`src/rtl/alu_seq_divider.sv`:
```
// ---------------------------------------------------------------------------
// alu_seq_divider
//
// Multi-cycle unsigned restoring divider, the inverse of the ALU's 4x4
// multiply. It divides a DW-bit dividend by a VW-bit divisor and produces a
// DW-bit quotient and a VW-bit remainder. One quotient bit is resolved per
// enabled clock, so a non-zero divide takes DW enabled cycles after the start.
// A zero divisor skips the iterations and reports all-ones / low dividend bits
// with dz raised after a single enabled cycle.
//
// Ports:
//   clk       rising-edge clock
//   rst_n     synchronous active-low reset (clears state and results)
//   en        block enable; 0 freezes every register, including done
//   start     request pulse, accepted only in IDLE with en=1
//   dividend  numerator, captured on an accepted start
//   divisor   denominator, captured on an accepted start
//   busy      high from the accepted-start edge until the done edge
//   done      one-cycle (enabled-cycle) pulse when q/r/dz are valid
//   q         registered quotient, held until the next result or reset
//   r         registered remainder, held until the next result or reset
//   dz        divide-by-zero flag for the current result
// ---------------------------------------------------------------------------
module alu_seq_divider #(
  parameter int DW = 8,
  parameter int VW = 4
) (
  input  logic          clk,
  input  logic          rst_n,
  input  logic          en,
  input  logic          start,
  input  logic [DW-1:0] dividend,
  input  logic [VW-1:0] divisor,
  output logic          busy,
  output logic          done,
  output logic [DW-1:0] q,
  output logic [VW-1:0] r,
  output logic          dz
);

  localparam int CW = $clog2(DW + 1);

  typedef enum logic [1:0] {
    IDLE = 2'd0,
    CALC = 2'd1,
    DONE = 2'd2
  } state_t;

  state_t        state, state_nx;
  logic [CW-1:0] count, count_nx;
  logic [VW:0]   pr, pr_nx;
  logic [DW-1:0] sh, sh_nx;
  logic [VW-1:0] dvs, dvs_nx;
  logic          busy_nx, done_nx, dz_nx;
  logic [DW-1:0] q_nx;
  logic [VW-1:0] r_nx;

  logic [VW+1:0] rem_shift;
  logic [VW+1:0] trial;
  logic          trial_neg;
  logic [VW:0]   pr_step;
  logic [DW-1:0] sh_step;

  // One restoring-division step. The partial remainder is always below the
  // divisor, so after shifting in the next dividend bit it is below twice the
  // divisor and fits in VW+1 bits; the extra top bit of the trial difference
  // therefore acts as a clean borrow/sign bit. The shift register drains
  // dividend bits from the top while quotient bits fill in from the bottom,
  // so after DW steps it holds exactly the quotient.
  always_comb begin
    rem_shift = {pr, sh[DW-1]};
    trial     = rem_shift - {2'b00, dvs};
    trial_neg = trial[VW+1];
    if (trial_neg) begin
      pr_step = rem_shift[VW:0];
      sh_step = {sh[DW-2:0], 1'b0};
    end else begin
      pr_step = trial[VW:0];
      sh_step = {sh[DW-2:0], 1'b1};
    end
  end

  // Next-state and next-register logic. Everything defaults to holding so an
  // en=0 cycle freezes the block completely. A zero divisor goes straight
  // from IDLE to DONE with done still low; that first DONE cycle publishes
  // the divide-by-zero result, and the following one (with done high) returns
  // to IDLE. This keeps the zero path out of CALC entirely while still
  // giving a single-cycle done pulse.
  always_comb begin
    state_nx = state;
    count_nx = count;
    pr_nx    = pr;
    sh_nx    = sh;
    dvs_nx   = dvs;
    busy_nx  = busy;
    done_nx  = done;
    dz_nx    = dz;
    q_nx     = q;
    r_nx     = r;

    if (en) begin
      case (state)
        IDLE: begin
          if (start) begin
            dvs_nx   = divisor;
            sh_nx    = dividend;
            pr_nx    = '0;
            count_nx = '0;
            busy_nx  = 1'b1;
            if (divisor == '0) begin
              state_nx = DONE;
            end else begin
              state_nx = CALC;
            end
          end
        end

        CALC: begin
          pr_nx    = pr_step;
          sh_nx    = sh_step;
          count_nx = count + 1'b1;
          if (count == CW'(DW - 1)) begin
            q_nx     = sh_step;
            r_nx     = pr_step[VW-1:0];
            dz_nx    = 1'b0;
            done_nx  = 1'b1;
            busy_nx  = 1'b0;
            state_nx = DONE;
          end
        end

        DONE: begin
          if (!done) begin
            q_nx    = '1;
            r_nx    = sh[VW-1:0];
            dz_nx   = 1'b1;
            done_nx = 1'b1;
            busy_nx = 1'b0;
          end else begin
            done_nx  = 1'b0;
            state_nx = IDLE;
          end
        end

        default: begin
          state_nx = IDLE;
          busy_nx  = 1'b0;
          done_nx  = 1'b0;
        end
      endcase
    end
  end

  // State and datapath registers. Reset is synchronous and wins over en, so
  // an in-flight divide is discarded and the published result is cleared.
  always_ff @(posedge clk) begin
    if (!rst_n) begin
      state <= IDLE;
      count <= '0;
      pr    <= '0;
      sh    <= '0;
      dvs   <= '0;
      busy  <= 1'b0;
      done  <= 1'b0;
      dz    <= 1'b0;
      q     <= '0;
      r     <= '0;
    end else begin
      state <= state_nx;
      count <= count_nx;
      pr    <= pr_nx;
      sh    <= sh_nx;
      dvs   <= dvs_nx;
      busy  <= busy_nx;
      done  <= done_nx;
      dz    <= dz_nx;
      q     <= q_nx;
      r     <= r_nx;
    end
  end

endmodule

```
`config.mk`:
```
export PLATFORM = asap7
export DESIGN_NAME = alu_seq_divider
export DESIGN_NICKNAME = d
export VERILOG_FILES = /design/src/rtl/alu_seq_divider.sv
export SDC_FILE = /design/constraint.sdc
export NUM_CORES = 1
export LEC_CHECK = 0
export BUFFER_PORTS_ARGS = -buffer_cell BUFx2_ASAP7_75t_R
export CAP_MARGIN = 10
export CORE_UTILIZATION = 30
export CORNER = BC
export DETAILED_ROUTE_END_ITERATION = 10
export GPL_TIMING_DRIVEN = 0
export PLACE_DENSITY = 0.55
export REMOVE_ABC_BUFFERS = 1
export SETUP_SLACK_MARGIN = 2.0
export SYNTH_ARGS = -nofsm -noshare
export SYNTH_HDL_FRONTEND = slang
export SYNTH_SLANG_ARGS = --single-unit
export TNS_END_PERCENT = 1
```
`constraint.sdc`:
```
# times in ps, capacitances in fF
create_clock -name clk -period 400 [get_ports clk]
set_input_delay 60 -clock clk [delete_from_list [all_inputs] [get_ports clk]]
set_output_delay 60 -clock clk [all_outputs]
set_load 1 [all_outputs]
```
======== Word-level counts from Yosys, hierarchy flattened ========
Cells that the tools add are included.
storage, ports and cells
  latch bits .............................. 0
  register bits ........................... 38
  word-level logic and storage cells ...... 58
  ROM bits ................................ 0
  bits of input ports ..................... 16
  memories kept ........................... 0
  memory bits (writable) .................. 0
cells by class
  $add $sub $neg .......................... 2
  bitwise logic cells ..................... 1
  $mul .................................... 0
  shift operators ......................... 0
  equality and inequality tests ........... 7
  reduce and logical (&&, ||, !) cells .... 10
  div/mod/pow operators ................... 0
  mux-type cells .......................... 28
  order comparisons ....................... 0
operators with widths
  cell                                           number
  one-hot mux 8 bit (2 select lines)             2
  two-way mux 8 bit                              3
  one-hot mux 4 bit (2 select lines)             2
  two-way mux 4 bit                              3
  AND reduction 4 bit                            3
  two-way mux 5 bit                              2
  one-hot mux 5 bit (2 select lines)             1
  AND reduction 3 bit                            3
  two-way mux 2 bit                              4
  != test 2 bit, second input constant           4
  two-way mux 1 bit                              7
  one-hot mux 1 bit (3 select lines)             2
  one-hot mux 2 bit (3 select lines)             1
  subtractor 6 x 4 -> 6 bit                      1
  adder 4 x 1 -> 4 bit, second input constant    1
  == test 4 x 3 -> 1 bit, second input constant  1
  logical NOT 4 bit                              1
  nonzero test 2 bit                             2
  == test 2 x 1 -> 1 bit, second input constant  1
  == test 2 bit, second input constant           1
  logical NOT 2 bit                              1
  one-hot mux 1 bit (2 select lines)             1
  inverter 1 bit                                 1

======== Longest topological paths before layout ========
Gate-level depths: netlist (run 1).
  word-level depth ........................ 4
  gate-level depth with buffers ........... 9
  mapped depth without buffers ............ 9

======== Worst setup path after synthesis (run 1) ========
OpenSTA, ideal clock, no wires.
  kind .................................... register to register
  start point ............................. register dvs[0]
  end point ............................... register pr[2]
  slack ................................... 175.6 ps
  period minus slack after synthesis ...... 224.4 ps
  stages on the path, launching flop included .. 10
  arrival ................................. 215.2 ps
  library setup time ...................... 9.2 ps
  required time ........................... 390.8 ps
  cell sequence ........................... DFFHQNx1 > INVx1 > AND2x2 > FAx1 > MAJx2 > AO21x2 > XNOR2x1 > AND2x2 > XNOR2x1 > AO32x1
between the ends
  longest elaborated chain between the ends .. 3
RTL lines
  what                                line  text
  start, declared                     53    logic [VW-1:0] dvs, dvs_nx;
  start signal, assigned              173   dvs <= dvs_nx;
  subtractor 6 x 4 -> 6 bit           72    trial = rem_shift - {2'b00, dvs};
  two-way mux 5 bit                   74    if (trial_neg) begin
  one-hot mux 5 bit (2 select lines)  102   case (state)
  end signal, assigned                171   pr <= pr_nx;
  end, declared                       51    logic [VW:0] pr, pr_nx;
No other way between the ends.
A chain may end at the register's enable or synchronous reset.

======== Worst setup path in the final report (run 1) ========
  start point ............................. register state[0]
  end point ............................... register r[1]
between the ends
  longest elaborated chain between the ends .. 3
  elaborated cells on any way between the ends .. 7
  those cells by class .................... eq/ne (4); mux (1); reduce/logical (2)
RTL lines
  what                                                                  line  text
  start, declared                                                       49    state_t state, state_nx;
  start signal, assigned                                                169   state <= state_nx;
  == test 2 x 1 -> 1 bit / == test 2 bit (equally long branches)        102
  != test 2 bit (no line) / nonzero test 2 bit (equally long branches)  -
  AND reduction 4 bit (no line)                                         -
  end signal, assigned                                                  178   r <= r_nx;
  end, declared                                                         37    output logic [VW-1:0] r,
Parallel ways exist; a longest one is shown, timed or not.

==> results summary, run 1 <==
The later-pin clock latency in the skew report came out at 38 ps. The worst ir drop on vdd is 1.97 mV. The terminus of the critical flop-to-flop path is r[1].

The share of synthesized flip-flops with an asynchronous set or reset came out at 0. The largest single stage delay on the critical path is 71 ps. The maximum clock skew at final layout is 2.51 ps. For this run, the leading register cell type out of synthesis is DFFHQNx1.

The clock transition time at the flip-flop clock pins of the worst setup and hold paths is 25 ps. The synthesized area is 29.8 um2. The sum of overflow across all layers after global routing is 0.

Of the cells placed in the final design, the portion with a size suffix greater than 1 is 0.360. The area share of the largest cell type after synthesis is 0.372. The flow ran to the end, and the final reports show no timing, DRC or antenna violations.

Data on the critical path is required at its endpoint by 431 ps. The maximum root-to-sink buffer count came out at 2. Clock tree synthesis selected as its root buffer the cell BUFx2. The complex-gate fraction of the synthesized area is 0.287. Of the total synthesized cell area, the portion taken by AND, OR, NAND and NOR gates is 0.188.

The area growth from synthesis to layout is 11.1%. The reported max-cap violation count came out at 0. The number of cells traversed by the worst register-to-register path came out at 7. The top-level I/O count is 31. Synthesis produced a netlist whose cell count is 233.

Entering global routing, the biggest net connects 36 pins. The height of the die came out at 12.0 um. The flop-to-flop setup slack came out at 93 ps. After synthesis, the largest family of logic cells by area is compound AO/OA/AOI/OAI gates.

The clock sink count came out at 38. In this run the worst hold path is classified as primary input to flop. In the global route stage, overall resource usage came out at 0.0497. The net count reported at finish came out at 271. The actual slew at the worst max-slew pin is 131 ps. The first routing iteration left 58 violations. The M4 wire length is 41 um. After detailed routing, the number of vias per cell comes to 6.19. TritonCTS built the clock tree. The worst setup path startpoint is state[0]. The total of buffers placed on input and output ports came out at 30. The total count of max-transition violations in the final report came out at 0. The endpoint with the worst hold slack is dvs[3]. The most common cell after layout, fill and taps aside is DFFHQNx1. Ranked by total cell area, the synthesized netlist is headed by DFFHQNx1 37%, OA211x2 9.4%, INVx1 5.0%, AO21x1 4.7%, AOI211x1 4.7%. Walking the worst path, the cells encountered are INVx4 > NAND2x1 > OAI21x1 > AO21x2 > INVx1 > AND3x1 > AO221x1. The headroom to the max-slew limit came out at 0.592. The post-route fraction of the period consumed by the critical path came out at 0.767. The reg-to-reg startpoint is state[0]. The number of buffers created by CTS is 5. The placement-stage cell area is 32.6 um2.

The count of final setup violators is 0. Setup repair after global routing left no endpoint under its margin. For this configuration, the core starts out at a cell density of 0.309.

The minimum clock period after layout is 307 ps. The count of synthesis-stage warnings from yosys is 1. The number of hold buffers added after CTS was 0.

The site row count is 36. The total setup buffers inserted after CTS is 0. The total design power came out at 0.318 mW.

For this design the ratio of total power to cell area is 9610 nW/um2. The startpoint identified for the worst hold timing path is divisor[3]. The sum of routed wire segments on M2 came out at 243 um.

The total negative slack is 0 ps. The count of distinct cell types in the synthesized netlist came out at 35. The total half-perimeter wirelength after legalization and detailed placement came out at 398 um. The worst setup path is captured at a flop. The number of global-route vias before repair is 1880. The sequential element share of the synthesized area is 0.372. The final instance area came out at 33.1 um2. The routed wire length on M3 came out at 245 um. The quantity of gates resized following cts is 0.

Each instance of the synthesized netlist takes up on average 0.128 um2. The H-tree depth reported by CTS is 2. The final wirelength is 551 um. The slowest stage of the critical path belongs to the cell DFFHQNx1. Static timing analysis puts the maximum clock frequency at 3260 MHz. The type of origin of the critical path is a flop. The routed layout has 2012 vias.

The reported leakage power came out at 19.5 nW. The type of the worst setup path is flop to flop. Of the total synthesized cell area, the portion taken by full adders, half adders and majority gates is 0.0157.

In the layout the commonest cells are 38 x DFFHQNx1, 35 x BUFx2, 34 x INVx1, 24 x OA211x2, 16 x AO21x1. In this run the remaining antenna-violating nets after routing total 0. The number of instances on the worst hold path is 2. The diode insertion count for antenna repair came out at 0. The critical path data arrival time is 338 ps. The detailed-route wire length per cell is 1.70 um. The largest total area in the synthesized netlist belongs to DFFHQNx1. The first-pass iteration count of the detailed router is 2. The die is 12.0 um wide. The largest fanout on the critical path is 20. The post-synthesis sequential element count came out at 38. The global-route wire length before repair is 888 um. Routability-driven placement finished with a final weighted congestion of 0.543.

The final number of hold-violating endpoints came out at 0. The number of remaining DRC errors is 0. Of the total synthesized cell area, the portion taken by XOR and XNOR cells is 0.0338. The area of the die came out at 143 um2.

The core region is 96.6 um2.
[cell usage after synthesis (2+ instances only)]
master    number
OR2x2          4
INVx1         34
XNOR2x2        2
OR3x1         13
AOI21x1        4
AO21x1        16
NOR2x1         4
DFFHQNx1      38
NAND2x1       14
BUFx6f         4
AND3x1        11
OA21x2         5
MAJx2          2
AOI211x1       8
AO21x2         2
AND2x2        11
BUFx2         11
XNOR2x1        3
AO32x1         4
OA211x2       24
OAI21x1        5
[registers in the layout, indices dropped and copies added, names as in the netlist]
name,count
done,1
pr,5
state,2
dz,1
q,8
count,4
busy,1
r,4
sh,8
dvs,4
[through the flow]
step           cells   util  hold slack [ps]  setup slack (ps)
2_1_floorplan    217      -             41.0               125
3_5_place_dp     319  0.338             42.3              93.0
5_1_grt          325  0.343             39.1              78.3
4_1_cts          325  0.343             39.7              94.5
3_3_place_gp     319  0.338             42.3              93.1
6_report         325  0.343             40.0              93.3
[worst max-delay path: cells and delay by family (launching register included)]
family / cells / cell delay [ps]
DFF: 1 / 71
AOI/OAI and AO/OA: 3 / 78
buffers and inverters: 2 / 56
and+or+nand+nor: 2 / 87
[cells by family after synthesis]
group / after synthesis
AND/OR/NAND/NOR: 61
buffers and inverters: 52
flip-flops: 38
adder cells (fa/ha/maj): 3
AO/OA/AOI/OAI: 73
XOR/XNOR: 6
[worst max path at each step]
stage / cells past startpoint / endpoint / slack (ps)
after floorplan: 7 / r[1] / 125
after global placement: 7 / r[1] / 93
after detailed placement: 7 / r[1] / 93
after CTS: 7 / r[1] / 94
after global routing: 7 / r[1] / 78
final: 7 / r[1] / 93
[routing by layer]
metal  GRT usage  share of wire  vias to the layer above
M1             -              -                      833
M2         0.116           0.44                     1076
M3        0.0910           0.44                       82
M4        0.0201          0.074                       21
M5        0.0182          0.038                        0
M6             0              0                        0
M7             0              0                        -
[final cells by class]
type,count,area [um2]
fillers,477,63.5
multi-input cells,143,15.6
flip-flops and latches,38,11.1
repair buffers,30,2.19
well taps,72,2.10
inverters,36,1.63
clock buffers,6,0.481
[power by group]
part | switching (mW) | internal [mW] | total, mW | leakage (nW)
sequential | 0.00921 | 0.157 | 0.166 | 6.21
combinational | 0.0408 | 0.0409 | 0.0817 | 13.0
clock | 0.0470 | 0.0230 | 0.0700 | 0.304
total | 0.0971 | 0.221 | 0.318 | 19.5
No activity file was read; power rests on OpenSTA's default activity.
==> run 2, diff against run 1 <==
- ABC_AREA: unset -> 1
- clock period: 400 -> 290 ps (I/O delays scaled with it)
==> run 2 against run 1 <==
Against the previous run: die area up 5.3%; power up 53%; critical path depth up 1; core utilization up 0.47 points; area after synthesis up 6.4%; maximum frequency up 28%; critical endpoint is now q[5].
==> results summary, run 2 <==
The height of the die is 12.3 um (was 12.0 um). The type of the worst setup path was flop to flop (unchanged). The via density per instance is 6.17 (was 6.19). The first-pass iteration count of the detailed router came to 3 (was 2). The core outline area came out at 102 um2 (was 96.6 um2).

The sum of routed wire segments on M2 was 251 um (was 243 um). The terminus of the critical flop-to-flop path is q[5] (was r[1]). Chain of cells forming the critical path: NAND2x2 > INVx3 > NAND2x2 > NAND2x2 > NOR2x2 > INVx3 > AO21x1 > AOI21x1 (was INVx4 > NAND2x1 > OAI21x1 > AO21x2 > INVx1 > AND3x1 > AO221x1). The class of the worst hold path is primary input to flop (unchanged). Result of the run: completed (unchanged). The synthesized instance count came out at 252 (was 233). The final weighted congestion in routability-driven placement is 0.510 (was 0.543). The synthesized area came to 31.7 um2 (was 29.8 um2). The H-tree depth reported by CTS is 2 (unchanged). The routed via count came out at 2167 (was 2012). The chip width came out at 12.3 um (was 12.0 um).

The actual slew at the worst max-slew pin is 160 ps (was 131 ps). The most common cell after layout, fill and taps aside was DFFHQNx1 (unchanged). The number of nets still failing antenna checks after routing is 0 (unchanged). The signed area change from the synthesized netlist to the final layout came out at 11.7% (was 11.1%). The total half-perimeter wirelength after legalization and detailed placement came out at 433 um (was 398 um). The count of final setup violators came out at 0 (unchanged). The placed cell count is 345 (was 319). The leading register cell type out of synthesis is DFFHQNx1 (unchanged).

The routed wire length on M3 came out at 280 um (was 245 um). The quantity of gates resized following cts came to 0 (unchanged). The share of synthesized flip-flops with an asynchronous set or reset is 0 (unchanged). The post-synthesis sequential element count is 38 (unchanged). The headroom to the max-slew limit was 0.499 (was 0.592). The top-level I/O count came out at 31 (unchanged). The M4 wire length came out at 29 um (was 41 um). The type of origin of the critical path was a flop (unchanged). The maximum single-stage delay on the critical path came out at 73 ps (was 71 ps).

The maximum number of pins on one net before global-route repair is 28 (was 36). The dominant cell by count in the synthesized netlist is DFFHQNx1 (unchanged). The count of fill cells added during filler insertion came to 513 (was 477). The post-route fraction of the period consumed by the critical path came to 0.828 (was 0.767). The area of the die was 151 um2 (was 143 um2). The final cell count without fillers came out at 351 (was 325). The mean area per synthesized cell came out at 0.126 um2 (was 0.128 um2). The power density over the cells came out at 13700 nW/um2 (was 9610 nW/um2). The buffers plus inverters on the worst setup path came to 2 (unchanged).

The area of the multi-input gates is 17.6 um2 (was 15.6 um2). The maximum root-to-sink buffer count was 2 (unchanged). Cell types with the largest area share after synthesis: DFFHQNx1 35%, AOI21x1 14%, AO21x1 8.6%, OA21x2 6.4%, OAI21x1 4.8% (was DFFHQNx1 37%, OA211x2 9.4%, INVx1 5.0%, AO21x1 4.7%, AOI211x1 4.7%).

The cell type with the highest aggregate area in the netlist is DFFHQNx1 (unchanged). The number of buffers created by CTS is 5 (unchanged). The clock sink count is 38 (unchanged). The critical path data arrival time is 270 ps (was 338 ps). The reg-to-reg startpoint is state[1] (was state[0]). The area share of the largest cell type after synthesis is 0.349 (was 0.372). The proportion of layout cells with a drive suffix above 1 came out at 0.318 (was 0.360). The number of remaining DRC errors came out at 0 (unchanged). The maximum clock skew at final layout is 2.98 ps (was 2.51 ps). The net count reported at finish came out at 295 (was 271). The final wirelength is 585 um (was 551 um). The endpoint with the worst hold slack is dvs[2] (was dvs[3]). The highest clock rate came out at 4170 MHz (was 3260 MHz). The minimum clock period after layout came to 240 ps (was 307 ps). The count of distinct cell types in the synthesized netlist was 30 (was 35). The hold path startpoint is divisor[2] (was divisor[3]). The clock transition time at the flip-flop clock pins of the worst setup and hold paths came out at 25 ps (about the same). The reported max-cap violation count came out at 0 (unchanged). Setup repair after global routing missed its margin: no (unchanged). The sum of overflow across all layers after global routing is 0 (unchanged). The flop-to-flop setup slack is 50 ps (was 93 ps). The clock tree from TritonCTS was done (unchanged). The worst ir drop on vdd came to 2.41 mV (was 1.97 mV). The initial standard-cell utilization of the core came to 0.311 (was 0.309). The global-route total usage across every layer is 0.0496 (was 0.0497). The number of cells traversed by the worst register-to-register path is 8 (was 7). The detailed-route wire length per cell is 1.67 um (was 1.70 um). Commonest non-fill, non-tap cells in the layout: 38 x DFFHQNx1, 37 x AOI21x1, 35 x BUFx2, 34 x INVx1, 31 x AO21x1 (was 38 x DFFHQNx1, 35 x BUFx2, 34 x INVx1, 24 x OA211x2, 16 x AO21x1). The number of buffers inserted for hold repair after clock tree synthesis is 0 (unchanged).

The cell with the most instances on the worst path is NAND2x2. The reported leakage power came out at 20.3 nW (was 19.5 nW). Largest registers in the final layout: q x8, sh x8, pr x5 (unchanged). The area used by sequential logic in the layout is 11.1 um2 (unchanged). The site row count came out at 37 (was 36). The total count of max-transition violations in the final report is 0 (unchanged). The diode insertion count for antenna repair is 0 (unchanged). The category of the worst setup path capture point was a flop (unchanged). The global-route wire length before repair came out at 963 um (was 888 um). The cell class contributing the biggest share of worst-path delay is simple AND/OR/NAND/NOR gates (unchanged). The total negative slack is 0 ps (unchanged). The number of global-route vias before repair came out at 2092 (was 1880). The later-pin clock latency in the skew report is 39 ps (was 38 ps).

The total setup buffers inserted after CTS came out at 0 (unchanged). The sequential element share of the synthesized area is 0.349 (was 0.372). The required time of the critical path is 319 ps (was 431 ps). The largest fanout on the critical path was 16 (was 20).

The final number of hold-violating endpoints is 0 (unchanged). The initial DRC count is 54 (was 58). Most frequent cells after synthesis: 38 x DFFHQNx1, 37 x AOI21x1, 34 x INVx1 (was 38 x DFFHQNx1, 34 x INVx1, 24 x OA211x2).

The total of buffers placed on input and output ports came to 30 (unchanged). The number of instances on the worst hold path came to 2 (unchanged). The count of synthesis-stage warnings from yosys is 1 (unchanged). The critical-path cell with the highest stage delay is DFFHQNx1 (unchanged). The master cell of the clock root buffer was BUFx2 (unchanged).
==> run 2: power by group <==
group          leakage, nW  internal (mW)  switching, mW  total, mW
logic                 13.8         0.0662         0.0858      0.152
registers             6.20          0.219         0.0182      0.237
clock network        0.304         0.0317         0.0651     0.0968
==> run 2: routing by layer <==
metal / part of all wire / GRT usage
M7: 0 / 0
M2: 0.43 / 0.116
M6: 0 / 0
M4: 0.050 / 0.0154
M5: 0.039 / 0.0168
M3: 0.48 / 0.0946
==> run 2: final cells by class <==
class / count / area share
sequential: 38 / 0.313
multi-input combinational: 163 / 0.497
clock buffer: 6 / 0.0136
tap: 74 / 0.0609
inverter: 40 / 0.0535
timing repair buffer: 30 / 0.0618
==> run 2: worst max-delay path by stage <==
stage	startpoint	end	slack (ps)	cells past startpoint
floorplan	state[1]	r[0]	75	8
global placement	state[1]	r[3]	52	8
detailed placement	state[1]	r[3]	53	8
CTS	state[1]	q[1]	52	8
global route	state[1]	r[3]	39	8
finish	state[1]	q[5]	50	8
==> run 2: kinds of logic (layout without fill, tap and decap cells) <==
group | count (synthesis) | after routing | synth area share
buffers and inverters | 51 | 76 | 0.0952
DFF | 38 | 38 | 0.349
xor gates and xnor gates | 7 | 7 | 0.0354
adders and majority gates | 1 | 1 | 0.00644
and+or+nand+nor | 47 | 47 | 0.150
AOI/OAI and AO/OA | 108 | 108 | 0.363
==> run 2: stage by stage <==
stage	worst slack [ps]	utilization	power (mW)	cell area, um2	hold slack, ps
floorplan	75.1	-	0.372	30.6	35.5
global placement	51.9	0.343	0.398	34.9	36.6
detailed placement	52.8	0.343	0.398	34.9	37.1
CTS	52.0	0.347	0.489	35.4	17.6
global route	38.8	0.347	0.503	35.4	16.6
finish	49.9	0.347	0.486	35.4	18.2
==> run 3, diff against run 2 <==
- clock period: 290 -> 250 ps (I/O delays scaled with it)
==> run 3 against run 2 <==
Against the previous run: via count up 0.23%; core utilization up 0.086 points; setup slack worse by 28 ps; sequential power up 16%; flip-flop and latch count unchanged; maximum frequency up 5.3%; wire length down 0.17%; hold slack worse by 6.4 ps; critical path depth up 2; global-route usage unchanged; largest cell class unchanged.
==> results summary, run 3 (same netlist as run 2, synthesis figures left out) <==
The required time of the critical path is 278 ps (was 319 ps). The maximum root-to-sink buffer count is 2 (unchanged). The final wirelength is 584 um (was 585 um). The reported leakage power came out at 20.4 nW (was 20.3 nW).

The headroom to the max-slew limit is 0.504 (was 0.499). The proportion of layout cells with a drive suffix above 1 came out at 0.320 (was 0.318). The total design power is 0.564 mW (was 0.486 mW). The height of the die is 12.3 um (unchanged).

The count of fill cells added during filler insertion was 513 (unchanged). The number of buffers inserted for hold repair after clock tree synthesis is 0 (unchanged). The type of the worst setup path was flop to flop (unchanged). The number of global-route vias before repair is 2092 (unchanged).

The category of the worst setup path capture point is a flop (unchanged). The initial standard-cell utilization of the core came to 0.311 (unchanged). The initial DRC count came to 61 (was 54).

The type of origin of the critical path is a flop (unchanged). The top-level I/O count is 31 (unchanged). Result of the run: completed (unchanged). Largest registers in the final layout: q x8, sh x8, pr x5 (unchanged). The via density per instance came out at 6.17 (about the same). The final instance area came out at 35.5 um2 (was 35.4 um2). The global-route wire length before repair came out at 963 um (unchanged). The routed via count came out at 2172 (was 2167).

The number of remaining DRC errors is 0 (unchanged). The class of the worst hold path is primary input to flop (unchanged). The critical path data arrival time came out at 256 ps (was 270 ps). The H-tree depth reported by CTS was 2 (unchanged). The post-route fraction of the period consumed by the critical path is 0.912 (was 0.828).

The routed wire length on M3 is 277 um (was 280 um). The final worst setup slack came out at 21.9 ps (was 49.9 ps). The clock transition time at the flip-flop clock pins of the worst setup and hold paths came out at 25 ps (about the same). The final weighted congestion in routability-driven placement came to 0.510 (unchanged). The total count of max-transition violations in the final report came out at 0 (unchanged). The total negative slack is 0 ps (unchanged).

The number of nets still failing antenna checks after routing is 0 (unchanged). The area used by sequential logic in the layout is 11.1 um2 (unchanged). The number of buffers created by CTS is 5 (unchanged). The clock sink count came out at 38 (unchanged).

The sum of overflow across all layers after global routing came out at 0 (unchanged). The minimum clock period after layout is 228 ps (was 240 ps). The post-placement worst setup slack is 12.8 ps (was 52.8 ps). The global-route total usage across every layer is 0.0496 (unchanged).

The worst ir drop on vdd is 2.78 mV (was 2.41 mV). The maximum clock skew at final layout came out at 2.82 ps (was 2.98 ps). The later-pin clock latency in the skew report is 39 ps (about the same). The M4 wire length is 28 um (was 29 um).

The diode insertion count for antenna repair is 0 (unchanged). The count of final setup violators is 0 (unchanged). The power density over the cells came out at 15900 nW/um2 (was 13700 nW/um2).

Commonest non-fill, non-tap cells in the layout: 38 x DFFHQNx1, 37 x AOI21x1, 35 x BUFx2, 34 x INVx1, 31 x AO21x1 (unchanged). The final number of hold-violating endpoints is 0 (unchanged). The highest clock rate came to 4380 MHz (was 4170 MHz). The total of buffers placed on input and output ports is 30 (unchanged).

The actual slew at the worst max-slew pin was 159 ps (was 160 ps). The net count reported at finish was 296 (was 295). The clock tree from TritonCTS is done (unchanged). The placement-stage cell area is 34.9 um2 (unchanged). The core outline area was 102 um2 (unchanged). The largest fanout on the critical path came to 5 (was 16). The area of the die is 151 um2 (unchanged).

Setup repair after global routing missed its margin: no (unchanged). The first-pass iteration count of the detailed router came to 2 (was 3). The site row count came out at 37 (unchanged).

The total half-perimeter wirelength after legalization and detailed placement is 433 um (unchanged). The sum of routed wire segments on M2 came out at 254 um (was 251 um). The most common cell after layout, fill and taps aside is DFFHQNx1 (unchanged). The maximum number of pins on one net before global-route repair came out at 28 (unchanged). The area of the multi-input gates is 17.6 um2 (unchanged). The reported max-cap violation count is 0 (unchanged). The signed area change from the synthesized netlist to the final layout came out at 12.0% (was 11.7%). The detailed-route wire length per cell was 1.66 um (was 1.67 um). The master cell of the clock root buffer is BUFx2 (unchanged). The chip width came out at 12.3 um (unchanged).
==> run 3: changes by cell type in the layout (fill, tap and decap cells not counted), sizes merged <==
cell,delta
BUF,+1
==> run 3: power breakdown <==
group          switching [mW]  internal [mW]  total [mW]
clock                  0.0748         0.0368       0.112
sequential             0.0212          0.254       0.275
combinational          0.0998         0.0775       0.177
==> run 3: worst max-delay path: stages (launching register included) <==
cell	delay [ps]
DFFHQNx1	55
INVx1	17
NOR2x1	13
FAx1	25
INVx1	14
NOR2x1	11
OAI21x1	18
NAND3x1	23
AOI21x1	19
OAI21x1	10
AOI21x1	10
==> run 3: timing repair <==
item                                    CTS  global route
setup buffers                             0             1
endpoints found under the setup margin    0            12
gates resized for setup                   0             0
==> run 3: cell type report <==
type	count	share of cell area
timing repair buffer	31	0.0641
multi-input combinational	163	0.496
sequential	38	0.312
tap	74	0.0608
inverter	40	0.0534
clock buffer	6	0.0136
==> run 3: final timing paths <==
path              startpoint  endpoint  slack (ps)  cells after the start
hold reg to reg     count[1]  count[1]          37                      1
setup reg to reg       sh[7]     pr[2]          22                     10
setup / recovery       sh[7]     pr[2]          22                     10
hold / removal    divisor[2]    dvs[2]          12                      2
==> run 3: routing by layer <==
metal / vias to the layer above / GRT usage / share of wire
M1: 882 / - / -
M2: 1188 / 0.116 / 0.43
M3: 70 / 0.0946 / 0.47
M4: 32 / 0.0154 / 0.048
M5: 0 / 0.0168 / 0.039
M6: 0 / 0 / 0
M7: - / 0 / 0
==> run 3: metrics by stage <==
stage,cells,hold slack [ps],utilization
after floorplan,241,35.5,-
after global placement,345,36.6,0.343
after detailed placement,345,37.1,0.343
after CTS,351,11.6,0.347
after global routing,352,10.6,0.348
final,352,11.9,0.348
